$ cat src/rtl/retire_commit.sv
// In-order retirement for the head WAYS slots of the ROB: architectural map and free-list
// updates, mispredict recovery, a committed-store buffer and halt sequencing.
module retire_commit #(
  parameter int unsigned WAYS     = 3,
  parameter int unsigned SB_DEPTH = 4,
  parameter int unsigned XLEN     = 32,
  parameter int unsigned AR_BITS  = 5,
  parameter int unsigned PR_BITS  = 6
) (
  input  logic                        clock,
  input  logic                        reset,
  input  logic [WAYS-1:0]             rob_complete,
  input  logic [WAYS-1:0]             rob_has_dest,
  input  logic [WAYS-1:0]             rob_is_store,
  input  logic [WAYS-1:0]             rob_is_halt,
  input  logic [WAYS-1:0]             rob_mispred,
  input  logic [WAYS*AR_BITS-1:0]     rob_ar,
  input  logic [WAYS*PR_BITS-1:0]     rob_t,
  input  logic [WAYS*PR_BITS-1:0]     rob_told,
  input  logic [WAYS*XLEN-1:0]        rob_addr,
  input  logic [WAYS*XLEN-1:0]        rob_data,
  input  logic [WAYS*XLEN-1:0]        rob_target_pc,
  output logic [WAYS-1:0]             retire_en,
  output logic [WAYS-1:0]             arch_wr_en,
  output logic [WAYS*AR_BITS-1:0]     arch_ar,
  output logic [WAYS*PR_BITS-1:0]     arch_pr,
  output logic [WAYS-1:0]             free_en,
  output logic [WAYS*PR_BITS-1:0]     free_pr,
  output logic                        recover_en,
  output logic [XLEN-1:0]             recover_pc,
  output logic                        mem_valid,
  output logic [XLEN-1:0]             mem_addr,
  output logic [XLEN-1:0]             mem_data,
  input  logic                        mem_ready,
  output logic [$clog2(SB_DEPTH):0]   sb_count,
  output logic                        halted
);

  localparam int unsigned PW = $clog2(SB_DEPTH);
  localparam int unsigned CW = PW + 1;
  localparam int unsigned EW = CW + 3;

  typedef enum logic [1:0] {RUN, DRAIN, HALTED} state_t;

  state_t            state;
  logic [PW-1:0]     wr_ptr;
  logic [PW-1:0]     rd_ptr;
  logic [XLEN-1:0]   sb_addr [SB_DEPTH];
  logic [XLEN-1:0]   sb_data [SB_DEPTH];

  logic              blocked;
  logic [EW-1:0]     enq_cnt;
  logic [PW-1:0]     slot_off [WAYS];
  logic              halt_ret;
  logic              rec_hit;
  logic [XLEN-1:0]   rec_pc;
  logic              deq;
  logic [CW-1:0]     count_next;

  // Retire scan: the first slot that cannot retire, or that redirects/halts, ends the group.
  always_comb begin
    retire_en  = '0;
    arch_wr_en = '0;
    arch_ar    = '0;
    arch_pr    = '0;
    free_en    = '0;
    free_pr    = '0;
    enq_cnt    = '0;
    halt_ret   = 1'b0;
    rec_hit    = 1'b0;
    rec_pc     = '0;
    blocked    = reset || (state != RUN);
    for (int i = 0; i < WAYS; i++) begin
      slot_off[i] = PW'(enq_cnt);
      if (!blocked && rob_complete[i] &&
          !(rob_is_store[i] && (EW'(sb_count) + enq_cnt >= EW'(SB_DEPTH)))) begin
        retire_en[i]  = 1'b1;
        arch_wr_en[i] = rob_has_dest[i] && (rob_ar[i*AR_BITS +: AR_BITS] != '0);
        free_en[i]    = rob_has_dest[i];
        if (rob_is_store[i]) enq_cnt = enq_cnt + EW'(1);
        if (rob_is_halt[i]) begin
          halt_ret = 1'b1;
          blocked  = 1'b1;
        end else if (rob_mispred[i]) begin
          rec_hit  = 1'b1;
          rec_pc   = rob_target_pc[i*XLEN +: XLEN];
          blocked  = 1'b1;
        end
      end else begin
        blocked = 1'b1;
      end
    end
    if (!reset) begin
      arch_ar = rob_ar;
      arch_pr = rob_t;
      free_pr = rob_told;
    end
  end

  assign mem_valid  = (sb_count != '0);
  assign mem_addr   = sb_addr[rd_ptr];
  assign mem_data   = sb_data[rd_ptr];
  assign deq        = mem_valid && mem_ready;
  assign count_next = sb_count + CW'(enq_cnt) - CW'(deq);

  // Store buffer payload; retiring stores land at consecutive slots from wr_ptr.
  always_ff @(posedge clock) begin
    for (int i = 0; i < WAYS; i++) begin
      if (retire_en[i] && rob_is_store[i]) begin
        sb_addr[wr_ptr + slot_off[i]] <= rob_addr[i*XLEN +: XLEN];
        sb_data[wr_ptr + slot_off[i]] <= rob_data[i*XLEN +: XLEN];
      end
    end
  end

  always_ff @(posedge clock) begin
    if (reset) begin
      state      <= RUN;
      wr_ptr     <= '0;
      rd_ptr     <= '0;
      sb_count   <= '0;
      recover_en <= 1'b0;
      recover_pc <= '0;
      halted     <= 1'b0;
    end else begin
      wr_ptr     <= wr_ptr + PW'(enq_cnt);
      if (deq) rd_ptr <= rd_ptr + PW'(1);
      sb_count   <= count_next;
      recover_en <= rec_hit;
      if (rec_hit) recover_pc <= rec_pc;
      case (state)
        RUN: begin
          if (halt_ret) begin
            if (count_next != '0) begin
              state <= DRAIN;
            end else begin
              state  <= HALTED;
              halted <= 1'b1;
            end
          end
        end
        DRAIN: begin
          if (sb_count == '0) begin
            state  <= HALTED;
            halted <= 1'b1;
          end
        end
        HALTED:  state <= HALTED;
        default: state <= RUN;
      endcase
    end
  end

endmodule
$ cat config.mk
export PLATFORM = ihp-sg13g2
export DESIGN_NAME = retire_commit
export DESIGN_NICKNAME = d
export VERILOG_FILES = /design/src/rtl/retire_commit.sv
export SDC_FILE = /design/constraint.sdc
export NUM_CORES = 1
export LEC_CHECK = 0
export BUFFER_PORTS_ARGS = -buffer_cell sg13g2_buf_4
export CAP_MARGIN = 10
export CORE_MARGIN = 30
export CORE_UTILIZATION = 56
export CTS_CLUSTER_SIZE = 4
export DETAILED_ROUTE_END_ITERATION = 7
export HOLD_SLACK_MARGIN = 0.06
export PLACE_DENSITY = 0.83
export SLEW_MARGIN = 40
export SYNTH_ARGS = -nofsm -noshare
export SYNTH_HDL_FRONTEND = slang
export SYNTH_SLANG_ARGS = --single-unit
$ cat constraint.sdc
create_clock -name clock -period 2.1 [get_ports clock]
set_input_delay 0.105 -clock clock [delete_from_list [all_inputs] [get_ports clock]]
set_output_delay 0.105 -clock clock [all_outputs]
set_load 0.01 [all_outputs]
# Word level (Yosys, flattened, before mapping)
# Memories as Yosys holds them, arrays and structs flattened. A register that Yosys moved wholly into a read port is not among the register bits.
# Cells that the tools add are included.
[word_totals] regBits=43 ramBits=256 wordCells=127 mem_count=2
[classes] n_addsub=10 order_cmp=3 eq_ne=5 muxes=66 n_reduce_logical=34
[mem_list] name="sb_addr" depth=4 word_bits=32 read_ports=1 rd_ports_with_merged_regs=1 write_ports=3 line_no="48" source="logic [XLEN-1:0] sb_addr [SB_DEPTH];"
[mem_list] name="sb_data" depth=4 word_bits=32 read_ports=1 rd_ports_with_merged_regs=1 write_ports=3 line_no="49" source="logic [XLEN-1:0] sb_data [SB_DEPTH];"
[op_table] cell="two-way mux 32 bit" count=9
[op_table] cell="two-way mux 1 bit" count=41
[op_table] cell="two-way mux 18 bit" count=2
[op_table] cell="logical AND 1 bit" count=16
[op_table] cell="two-way mux 15 bit" count=1
[op_table] cell="nonzero test 5 bit" count=3
[op_table] cell="two-way mux 2 bit" count=7
[op_table] cell="adder 3 x 6 -> 6 bit" count=2
[op_table] cell=">= comparator 6 x 3 -> 1 bit (second input constant)" count=2
[op_table] cell="two-way mux 6 bit" count=2
[op_table] cell="adder 2 bit" count=3
[op_table] cell="adder 6 x 1 -> 6 bit (second input constant)" count=1
[op_table] cell="zero test 1 bit" count=6
[op_table] cell="two-way mux 3 bit" count=2
[op_table] cell="inequality test 2 bit (second input constant)" count=3
[op_table] cell="case mux 2 bit (3 select lines)" count=1
[op_table] cell="nonzero test 3 bit" count=2
[op_table] cell="AND reduction 4 bit" count=1
[op_table] cell="nonzero test 2 bit" count=2
[op_table] cell="adder 3 x 1 -> 3 bit (second input constant)" count=1
[op_table] cell="adder 3 bit" count=1
[op_table] cell=">= comparator 3 bit (second input constant)" count=1
[op_table] cell="zero test 3 bit" count=1
[op_table] cell="subtractor 3 x 1 -> 3 bit" count=1
[op_table] cell="7 further kinds" count=7

# Depth between registers and ports, before layout
# Gate-level depths: netlist of run 1.
[logic_depth] depth_word=24 ltp_mapped=12 mapped_depth_nobuf=7

# Worst setup path after synthesis of run 1
# Ideal clock, no wire load.
[synth_timing] kind="flip-flop to flip-flop" start="register state[0]" end="memory sb_data[0][24]" arrival_ns=1.570 required_time_ns=1.978 setup_slack_ns=0.409 stages_incl_launch_ff=13 period_less_slack_ns=1.691 path_cell_list="dfrbpq_1 > buf_16 > or2_2 > buf_8 > nor4_2 > nand3_1 > nor2_1 > buf_8 > nand2_2 > buf_16 > buf_2 > mux2_2 > mux2_1"
[synth_rtl] element="start: declaration" line_no="45" source="state_t state;"
[synth_rtl] element="start signal: assignment" line_no="118" source="state <= RUN;"
[synth_rtl] element="start signal: assignment" line_no="135" source="state <= DRAIN;"
[synth_rtl] element="start signal: assignment" line_no="137" source="state <= HALTED;"
[synth_rtl] element="end: declaration" line_no="49"

# Worst setup path after layout of run 1
[layout_timing] start="register state[0]" end="register recover_pc[14]"
[layout_between] elab_chain_len=18
[layout_rtl] element="nonzero test 2 bit *" line_no="72" source="blocked = reset || (state != RUN);"
[layout_rtl] element="logical OR 1 bit *" line_no="72"
[layout_rtl] element="zero test 1 bit" line_no="75" source="if (!blocked && rob_complete[i] &&"
[layout_rtl] element="logical AND 1 bit (2 in a row)" line_no="75"
[layout_rtl] element="two-way mux 1 bit" line_no="75"
[layout_rtl] element="adder 3 x 6 -> 6 bit" line_no="76" source="!(rob_is_store[i] && (EW'(sb_count) + enq_cnt >= EW'(SB_DEPTH)))) begin"
[layout_rtl] element=">= comparator 6 x 3 -> 1 bit" line_no="76"
[layout_rtl] element="logical AND 1 bit" line_no="76"
[layout_rtl] element="zero test 1 bit" line_no="76"
[layout_rtl] element="logical AND 1 bit" line_no="75"
[layout_rtl] element="two-way mux 6 bit" line_no="75"
[layout_rtl] element="adder 3 x 6 -> 6 bit" line_no="76"
[layout_rtl] element=">= comparator 6 x 3 -> 1 bit" line_no="76"
[layout_rtl] element="logical AND 1 bit" line_no="76"
[layout_rtl] element="zero test 1 bit" line_no="76"
[layout_rtl] element="logical AND 1 bit" line_no="75"
[layout_rtl] element="two-way mux 32 bit / two-way mux 1 bit (equally long branches)" line_no="75"
[layout_rtl] element="end signal: assignment" line_no="130" source="if (rec_hit) recover_pc <= rec_pc;"
[layout_rtl] element="end: declaration" line_no="30" source="output logic [XLEN-1:0] recover_pc,"
# Every way passes the cells marked *; elsewhere a longest branch is shown, timed or not.
# A chain may end at the register's enable or synchronous reset.

==> results of run 1 <==
-- power groups by stage --
stage | Combinational [mW] | Sequential [mW] | Clock [mW]
finish | 3.76 | 9.60 | 9.24
detailed placement | 3.22 | 9.59 | 0
CTS | 3.58 | 9.54 | 9.11
floorplan | 1.77 | 9.40 | 0
global placement | 3.15 | 9.54 | 0
global route | 3.97 | 9.66 | 9.46
-- metrics by stage --
stage / setup TNS [ns] / instances / setup slack [ns] / power [mW] / cell area (um2)
floorplan: 0 / 2195 / 0.409 / 11.2 / 39400
global placement: 0 / 2794 / 0.167 / 12.7 / 46500
detailed placement: -0.295 / 2795 / -0.0512 / 12.8 / 46500
CTS: 0 / 3171 / 0.00918 / 22.2 / 55400
global route: -0.0948 / 3187 / -0.0267 / 23.1 / 55600
finish: 0 / 3187 / 0.0425 / 22.6 / 55600
-- registers in the layout (all words and copies together), names as in the netlist, named ones only --
register    cells
sb_addr       128
sb_data       128
recover_pc     32
sb_count        3
rd_ptr          2
state           2
wr_ptr          2
halted          1
recover_en      1
-- path summary, 6_finish.rpt --
check,start,to,slack [ns],cells after the start
setup reg to reg,state[0],recover_pc[14],0.04,9
setup / recovery,state[0],recover_pc[14],0.04,9
hold reg to reg,sb_addr[1][13],sb_addr[1][13],0.29,2
hold / removal,rob_addr[35],sb_addr[1][3],0.1,5
-- cell usage in the layout, fill, tap and decap left out, types with 2 or more instances in the layout --
cell type,count
nor4_2,5
mux4_1,64
mux2_2,39
buf_8,21
nor3_2,2
nor3_1,39
nand4_1,12
and3_2,2
dfrbpq_1,296
buf_16,96
buf_1,178
and3_1,3
and2_1,17
nor2_1,198
a21o_1,10
and2_2,2
nor2b_1,60
nand2_1,15
o21ai_1,91
nand2b_1,14
buf_2,63
dlygate4sd3_1,278
or2_1,4
a221oi_1,5
buf_4,529
or2_2,5
dfrbpq_2,5
a22oi_1,96
mux2_1,541
a21oi_1,64
tiehi,301
xnor2_1,3
nand2_2,2
nand3_1,12
or3_2,2
inv_1,101
xor2_1,3
nor4_1,5
-- final cells by class --
| class | instances | area [um2] | area share, % |
|---|---|---|---|
| clock buffer | 97 | 4380 | 7.87 |
| timing repair buffer | 1068 | 14600 | 26.2 |
| tie | 301 | 2180 | 3.93 |
| sequential | 301 | 14800 | 26.5 |
| clock inverter | 2 | 12.7 | 0.0228 |
| multi-input combinational | 1318 | 19200 | 34.5 |
| inverter | 100 | 544 | 0.979 |
-- tightest hold or removal path, cell delays in order --
cell and delay, ns:
buf_4 0.07, nor2_1 0.08, nor2_1 0.06, a22oi_1 0.07, o21ai_1 0.06
-- what timing repair did --
item	4_1_cts	5_1_grt
setup endpoints to repair	12	157
hold endpoints to repair	292	1
setup buffers	0	15
resized for setup	2	23
pin swaps	0	9
hold buffers	277	2
-- layer usage --
layer   global-route usage [%]  vias up  part of all wire, %
Metal1                       -     9395                    -
Metal2                    43.4    10500                   49
Metal3                    23.9     1886                   39
Metal4                    2.95       56                   12
Metal5                   0.147        -                 0.47
-- kinds of logic after synthesis --
| group | Yosys count |
|---|---|
| AOI/OAI and AO/OA | 266 |
| xor gates and xnor gates | 6 |
| buffers and inverters | 275 |
| DFF | 301 |
| muxes | 644 |
| other | 1 |
| and+or+nand+nor | 402 |
==> out/summary.txt, run 1 <==
Main combinational cell family by area after synthesis - multiplexers
Filler cells - 1950
Pwr dens - 406 nW/um2
Synth Warn # - 1
Logic pwr share - 16.6%
CP delay by family, top - buffers and inverters
Final hold vios - 0
GPL Wtd Cong - 0.690
Crit-path max FO - 7
Clock tree root driver cell - buf_8
Simple-gate area share of the yosys netlist - 9.11%
Post-Route WL - 138 mm
Failing checks - fanout limit
Syn Std Cell Area - 37200 um2
Setup CP Type - flop to flop
N_diodes - 0
Num tapcells - 0
DRT antenna net count - 0
Register area share after synthesis - 39.6%
Post-synth top area share - 39.6%
Sequential power share - 42.5%
P_int - 18.0 mW
Layout area overhead - 49.4%
Drt first pass iters - 5
Core area - 66100 um2
CTS Buf Count - 93
Compound-Gate Fraction of Synth Area - 7.11%
DRT iter0 DRCs - 2159
Die height - 318 um
Die ar. - 101000 um2
Status - finished, violations left
Largest net degree at the start of global routing - 17
Slowest cell on crit path - dlygate4sd3_1
Critical path required time - 2.34 ns
Setup violators final - 0
Initial antenna violation count - 0
Clk slew on worst S/H paths - 0.02 ns
WHS - 0.0984 ns
Max-fanout violation count - 1
Worst skew pair latency - 0.40 ns
Clock Power Share - 40.9%
Hold/Removal Path Class - primary input to flop
Nets@finish - 3540
Largest stage delay, worst path - 0.43 ns
Share of cells above drive strength 1 - 24.3%
Clock Skews - 0.0117 ns
Synth cell types - 38
Mux cell area share after synthesis - 35.0%
Finished Core Util - 84.1%
Post-synthesis xor/xnor area fraction - 0.234%
Max Cap Violations - 0
Vias - 21800
Vias in the first global route - 21400
Most common cell in the synthesized netlist - mux2_1
CTS tree - done
DR WL Metal4 - 16.1 mm
Gr usage total - 17.0%
Cell taking the most area after synthesis - dfrbpq_1
Worst EP arrival - 2.29 ns
Post-route minimum period - 2.06 ns
DR WL Metal3 - 54.4 mm
Synth Instances - 1895
# port buffers - 518
Final Max Tran Viols - 0
H-tree levels - 4
Critical Path End Type - flop
Sw Ratio - 20.3%
Routed WL per cell - 43.3 um
Initial Util - 56.3%
I/O pins - 519
Die X - 318 um
Most frequent cells after synthesis - mux2_1 (541), dfrbpq_1 (301), nor2_1 (198), inv_1 (100), a22oi_1 (96)
Peak supply drop - 5400 uV
Slew headroom - 82.9%
DRC Markers - 0
Post-synth top flop - dfrbpq_1
Buf+Inv Stages, Crit Path - 4
First-pass GRT wire length - 192 mm
Achievable Freq - 486 MHz
Row count - 68
Clk buf depth - 3
Post-DP HPWL - 87.4 mm
Startpoint types - flop
Syn avg cell area - 19.6 um2
Grt ovf - 0
# clock sinks - 301
Synth Register Bits - 301
P_leak - 1320 nW
Switching power - 4.60 mW
Metal2 wire length - 67.1 mm
Most frequent CP cell - buf_1
Area contributors post-synth - dfrbpq_1 (40%), mux2_1 (26%), mux4_1 (6.6%)
Actual slew at the worst max-slew pin - 0.429 ns
Tcrit/Tclk final - 98.0%
Crit-path cells - or2_2 > nor4_2 > and2_2 > buf_2 > buf_1 > buf_1 > a22oi_1 > dlygate4sd3_1 > o21ai_1
Post-DR vias/cell - 6.85
Note: power is estimated with default switching activity, not from simulation.
==> inputs of run 2 (changes only) <==
--- a/config.mk
+++ b/config.mk
@@ -8,11 +8,10 @@
 export BUFFER_PORTS_ARGS = -buffer_cell sg13g2_buf_4
 export CAP_MARGIN = 10
 export CORE_MARGIN = 30
-export CORE_UTILIZATION = 56
+export CORE_UTILIZATION = 30
 export CTS_CLUSTER_SIZE = 4
 export DETAILED_ROUTE_END_ITERATION = 7
 export HOLD_SLACK_MARGIN = 0.06
-export PLACE_DENSITY = 0.83
 export SLEW_MARGIN = 40
 export SYNTH_ARGS = -nofsm -noshare
 export SYNTH_HDL_FRONTEND = slang
==> out/summary.txt, run 2 (synthesis results as in run 1) <==
Clk slew on worst S/H paths - 0.02 ns (about the same)
Layout area overhead - 48.1%
Post-Route WL - 116 mm (-16%)
Critical path required time - 2.31 ns (-0.03 ns)
Nets@finish - 3515 (-0.71%)
Clk buf depth - 3 (unchanged)
RSZ-0062 raised after global routing - yes
Row count - 93 (+37%)
Metal3 Resource Use GR - 14.8% (-9.0 points)
GPL Wtd Cong - 0.624 (-9.6%)
Critical Path End Type - flop
TNS Setup - 0 ns (unchanged)
Hold/Removal Path Class - primary input to flop
Gr usage total - 8.75% (-8.3 points)
Achievable Freq - 500 MHz (+2.9%)
Most common cell after layout, fill and taps aside - mux2_1
Post-DR vias/cell - 5.82 (-15%)
Peak supply drop - 8150 uV (+51%)
# port buffers - 518 (unchanged)
Die ar. - 170000 um2 (+68%)
DRT iter0 DRCs - 919 (-57%)
Tcrit/Tclk final - 95.2% (-2.7 points)
DRC Markers - 0 (unchanged)
Initial Util - 30.1% (-26 points)
N_diodes - 0 (unchanged)
Worst EP arrival - 2.21 ns (-0.08 ns)
Drt first pass iters - 5 (unchanged)
Max-fanout violation count - 1 (unchanged)
Crit-path max FO - 8 (+1)
H-tree levels - 4 (unchanged)
GRT Metal4 Usage - 0.117% (-2.8 points)
CTS tree - done
Busiest grt layer - Metal2
I/O pins - 519 (unchanged)
Vias - 18400 (-16%)
Leading cell types in the layout, fill and taps excluded - mux2_1 (541), buf_4 (533), tiehi (301), dfrbpq_1 (300), dlygate4sd3_1 (256)
Setup CP Type - flop to flop
DRT antenna net count - 0 (unchanged)
Pwr dens - 403 nW/um2 (-0.77%)
Core area - 124000 um2 (+87%)
Routed WL per cell - 36.7 um (-15%)
Clock tree root driver cell - buf_16
CTS Buf Count - 93 (unchanged)
Clock Skews - 0.0114 ns (-0.000300 ns)
Post-route minimum period - 2.00 ns (-0.0575 ns)
Final hold vios - 0 (unchanged)
Num tapcells - 0 (unchanged)
Max Cap Violations - 0 (unchanged)
Filler cells - 7063 (+260%)
Actual slew at the worst max-slew pin - 0.409 ns (-0.0197 ns)
Initial antenna violation count - 0 (unchanged)
Slew headroom - 83.7% (+0.79 points)
Post-DP HPWL - 89.9 mm (+2.9%)
Die X - 412 um (+30%)
GR Layer Usage Metal2 - 20.6% (-23 points)
# clock sinks - 301 (unchanged)
Final Max Tran Viols - 0 (unchanged)
WHS - 0.125 ns (+0.0268 ns)
First-pass GRT wire length - 166 mm (-14%)
Largest net degree at the start of global routing - 17 (unchanged)
Vias in the first global route - 19700 (-7.6%)
Failing checks - fanout limit
Startpoint types - flop
Status - finished, violations left
Setup violators final - 0 (unchanged)
Grt ovf - 0 (unchanged)
P_leak - 4810 nW (+270%)
Worst skew pair latency - 0.34 ns (-0.06 ns)
Share of cells above drive strength 1 - 24.6% (+0.26 points)
Die height - 412 um (+30%)
Design Power - 22.2 mW (-1.6%)
[run 2: cell types whose count changed in the layout (fill, tap and decap cells not counted), sizes merged]
cell,before,now
dlygate4sd3,278,256
buf,887,884
[run 2: report_power, final]
group          internal (mW)  switching, mW
Combinational           2.18           1.35
Clock                   6.68           2.50
Sequential              9.13          0.384
Total                   18.0           4.24
[run 2: through the flow]
stage,cells,area [um2],setup WS [ns],util [%]
2_1_floorplan,2195,39400,0.409,-
3_3_place_gp,2802,46500,0.145,37.6
3_5_place_dp,2802,46500,0.0893,37.6
4_1_cts,3155,55000,0.00851,44.5
5_1_grt,3162,55200,-0.0141,44.6
6_report,3162,55200,0.0999,44.6
[run 2: area by class of cell]
cell class | count | area, um2 | area share [%]
Clock buffer | 97 | 4400 | 7.98
Clock inverter | 2 | 12.7 | 0.0230
Inverter | 100 | 544 | 0.987
Multi-Input combinational cell | 1318 | 19200 | 34.8
Sequential cell | 301 | 14700 | 26.7
Tie cell | 301 | 2180 | 3.96
Timing Repair Buffer | 1043 | 14100 | 25.5
[run 2: path summary, 6_finish.rpt]
check / start / endpoint / slack, ns / depth (start not counted)
max: state[0] / recover_pc[9] / 0.1 / 11
max reg2reg: state[0] / recover_pc[9] / 0.1 / 11
min reg2reg: sb_data[1][8] / sb_data[1][8] / 0.30 / 2
min: rob_addr[24] / sb_addr[1][24] / 0.13 / 5
[run 2: worst max-delay path: stages, from the launching register on]
cell and delay [ns]:
dfrbpq_2 0.20, or2_2 0.17, nor4_2 0.19, nand4_1 0.21, buf_2 0.15, nor4_2 0.13
buf_2 0.14, buf_8 0.09, nor3_1 0.04, a21oi_1 0.07, a21oi_1 0.09, dlygate4sd3_1 0.41
[run 2: routing by layer]
| layer | routed length, um | share of wire (%) |
|---|---|---|
| Metal3 | 53700 | 46 |
| Metal5 | 1 | 0.00086 |
| Metal2 | 59400 | 51 |
| Metal4 | 2910 | 2.5 |
[run 2: timing repair]
action,in CTS,in global routing
hold buffers,254,2
endpoints found under the setup margin,0,85
gates resized for setup,0,11
setup buffers,0,5
hold endpoints to repair,285,1
==> inputs of run 3 (changes only) <==
--- a/config.mk
+++ b/config.mk
@@ -5,6 +5,7 @@
 export SDC_FILE = /design/constraint.sdc
 export NUM_CORES = 1
 export LEC_CHECK = 0
+export ABC_AREA = 1
 export BUFFER_PORTS_ARGS = -buffer_cell sg13g2_buf_4
 export CAP_MARGIN = 10
 export CORE_MARGIN = 30
@@ -12,7 +13,7 @@
 export CTS_CLUSTER_SIZE = 4
 export DETAILED_ROUTE_END_ITERATION = 7
 export HOLD_SLACK_MARGIN = 0.06
-export SLEW_MARGIN = 40
+export SLEW_MARGIN = 20
 export SYNTH_ARGS = -nofsm -noshare
 export SYNTH_HDL_FRONTEND = slang
 export SYNTH_SLANG_ARGS = --single-unit
==> out/summary.txt, run 3 <==
Synth cell types - 32 (-16%)
Post-route minimum period - 2.18 ns (+0.177 ns)
I/O pins - 519 (unchanged)
Setup crit start - state[0]
Filler cells - 6536 (-7.5%)
Share of cells above drive strength 1 - 27.7% (+3.1 points)
Clock tree root driver cell - buf_16
Failing checks - fanout limit, setup timing
DRC Markers - 0 (unchanged)
Die ar. - 164000 um2 (-3.3%)
H-tree levels - 4 (unchanged)
Setup ws final - -0.0769 ns (-0.177 ns)
# port buffers - 518 (unchanged)
Setup violators final - 48 (+48)
Startpoint types - flop
Metal2 wire length - 66.1 mm (+11%)
DR WL Metal3 - 62.0 mm (+16%)
Most common cell in the synthesized netlist - a21oi_1
Synth Warn # - 1 (unchanged)
Critical path required time - 2.32 ns (about the same)
Post-place setup slack - -0.341 ns (-0.431 ns)
Critical Path End Type - flop
First-pass GRT wire length - 190 mm (+15%)
Final instance area - 61700 um2 (+12%)
Nets@finish - 4547 (+29%)
Num tapcells - 0 (unchanged)
CTS tree - done
Post-DP HPWL - 104 mm (+16%)
Clk buf depth - 3 (unchanged)
Worst skew pair latency - 0.34 ns (about the same)
Non-Filler Instances - 4194 (+33%)
Largest net degree at the start of global routing - 17 (unchanged)
Post-DP Area - 47600 um2 (+2.4%)
Syn avg cell area - 13.1 um2 (-34%)
Routed WL per cell - 32.6 um (-11%)
N_diodes - 0 (unchanged)
Clock Skews - 0.0275 ns (+0.0161 ns)
Die height - 405 um (-1.7%)
Synth Instances - 2742 (+45%)
DRT antenna net count - 0 (unchanged)
Top Metal Used - Metal5
Post-synth top area share - 41.2% (+1.6 points)
Worst Min Path Start - rob_addr[54]
Row count - 91 (-2.2%)
Leading cell types in the layout, fill and taps excluded - buf_4 (549), a21oi_1 (545), nor2_1 (367), tiehi (301), dfrbpq_1 (299)
Max-fanout violation count - 1 (unchanged)
Finished Core Util - 52.0% (+7.4 points)
Initial Util - 30.1% (+0.043 points)
Achievable Freq - 459 MHz (-8.1%)
Post-DR vias/cell - 5.80 (-0.30%)
Cell taking the most area after synthesis - dfrbpq_1
Final hold vios - 0 (unchanged)
GPL Wtd Cong - 0.662 (+6.2%)
Vias - 24300 (+32%)
Status - finished, violations left
Crit-path max FO - 6 (-2)
Final Max Tran Viols - 0 (unchanged)
Design Power - 26.4 mW (+19%)
Register area share after synthesis - 41.2% (+1.6 points)
Layout area overhead - 72.5%
Placed cell count - 3741 (+34%)
RSZ-0062 raised after global routing - yes
Peak supply drop - 18700 uV (+130%)
Pwr dens - 428 nW/um2 (+6.2%)
Max Cap Violations - 0 (unchanged)
Initial antenna violation count - 0 (unchanged)
Most frequent cells after synthesis - a21oi_1 (644), nor2_1 (439), dfrbpq_1 (301), inv_1 (265), o21ai_1 (249)
Actual slew at the worst max-slew pin - 0.255 ns (-0.154 ns)
Post-synth top flop - dfrbpq_1
Vias in the first global route - 23900 (+21%)
Syn Std Cell Area - 35800 um2 (-3.9%)
Area contributors post-synth - dfrbpq_1 (41%), a21oi_1 (16%), nor2_1 (8.9%)
WHS - 0.123 ns (-0.00236 ns)
Most common cell after layout, fill and taps aside - buf_4
DR WL Metal4 - 8.27 mm (+180%)
Gr usage total - 10.3% (+1.6 points)
Grt ovf - 0 (unchanged)
Synth Register Bits - 301 (unchanged)
CTS Buf Count - 93 (unchanged)
Die X - 405 um (-1.7%)
Post-Route WL - 137 mm (+18%)
P_leak - 4240 nW (-12%)
Worst EP arrival - 2.40 ns (+0.19 ns)
Core area - 119000 um2 (-4.0%)
# clock sinks - 301 (unchanged)
TNS Setup - -0.923 ns (-0.923 ns)
Slew headroom - 89.8% (+6.1 points)
Drt first pass iters - 5 (unchanged)
R2R Path Start - state[0]
Hold/Removal Path Class - primary input to flop
DRT iter0 DRCs - 1735 (+89%)
Setup CP Type - flop to flop
Clk slew on worst S/H paths - 0.02 ns (about the same)
Tcrit/Tclk final - 104% (+8.4 points)
-- run 3: worst max-delay path, cell delays in order (launching register included) --
cell and delay (ns):
dfrbpq_2 0.18, nor2_2 0.06, nand3_1 0.14, buf_2 0.12
nor3_2 0.12, nand3_1 0.15, buf_8 0.11, buf_8 0.08
inv_8 0.03, a21o_2 0.11, xnor2_1 0.08, buf_2 0.11
buf_1 0.07, nand2b_2 0.11, o21ai_1 0.11, buf_2 0.13
buf_8 0.09, buf_16 0.08, buf_16 0.07, buf_1 0.08
o21ai_1 0.06
-- run 3: cell type report --
cell class | instances | area [um2] | area share (%)
Clock buffer | 97 | 4400 | 7.13
Clock inverter | 2 | 12.7 | 0.0206
Tie cell | 301 | 2180 | 3.54
Sequential cell | 301 | 14700 | 23.9
Inverter | 271 | 1540 | 2.49
Multi-Input combinational cell | 1926 | 17800 | 28.8
Timing Repair Buffer | 1296 | 21100 | 34.1
-- run 3: path summary, 6_finish.rpt --
check	endpoint	slack, ns	cells past startpoint
min reg2reg	sb_addr[1][19]	0.29	2
max reg2reg	sb_addr[1][0]	-0.08	20
max	sb_addr[1][0]	-0.08	20
min	sb_addr[3][22]	0.12	5
-- run 3: cells by family (layout without fill, tap and decap cells) --
group / count (synthesis) / count (layout) / synth area share, %
XOR/XNOR: 6 / 6 / 0.243
other: 1 / 301 / 0.0203
AO/OA/AOI/OAI: 1083 / 1083 / 29.0
AND/OR/NAND/NOR: 837 / 837 / 18.1
buffers and inverters: 514 / 1666 / 11.5
flip-flops: 301 / 301 / 41.2
-- run 3: power breakdown --
part	switching [mW]	total, mW	internal [mW]
logic	3.42	6.80	3.38
registers	0.637	10.4	9.79
clock network	2.52	9.20	6.68
total	6.58	26.4	19.9
-- run 3: layer usage --
metal   vias up  track usage (%)
Metal1    12100                -
Metal3     1005             17.3
Metal5        -                0
Metal2    11200             24.0
Metal4       21            0.650
-- run 3: repair_timing --
action / 4_1_cts / 5_1_grt
setup buffers: 17 / 85
endpoints found under the setup margin: 238 / 294
resized for setup: 32 / 509
pin swaps: 7 / 68
endpoints found under the hold margin: 289 / 12
hold buffers: 243 / 10
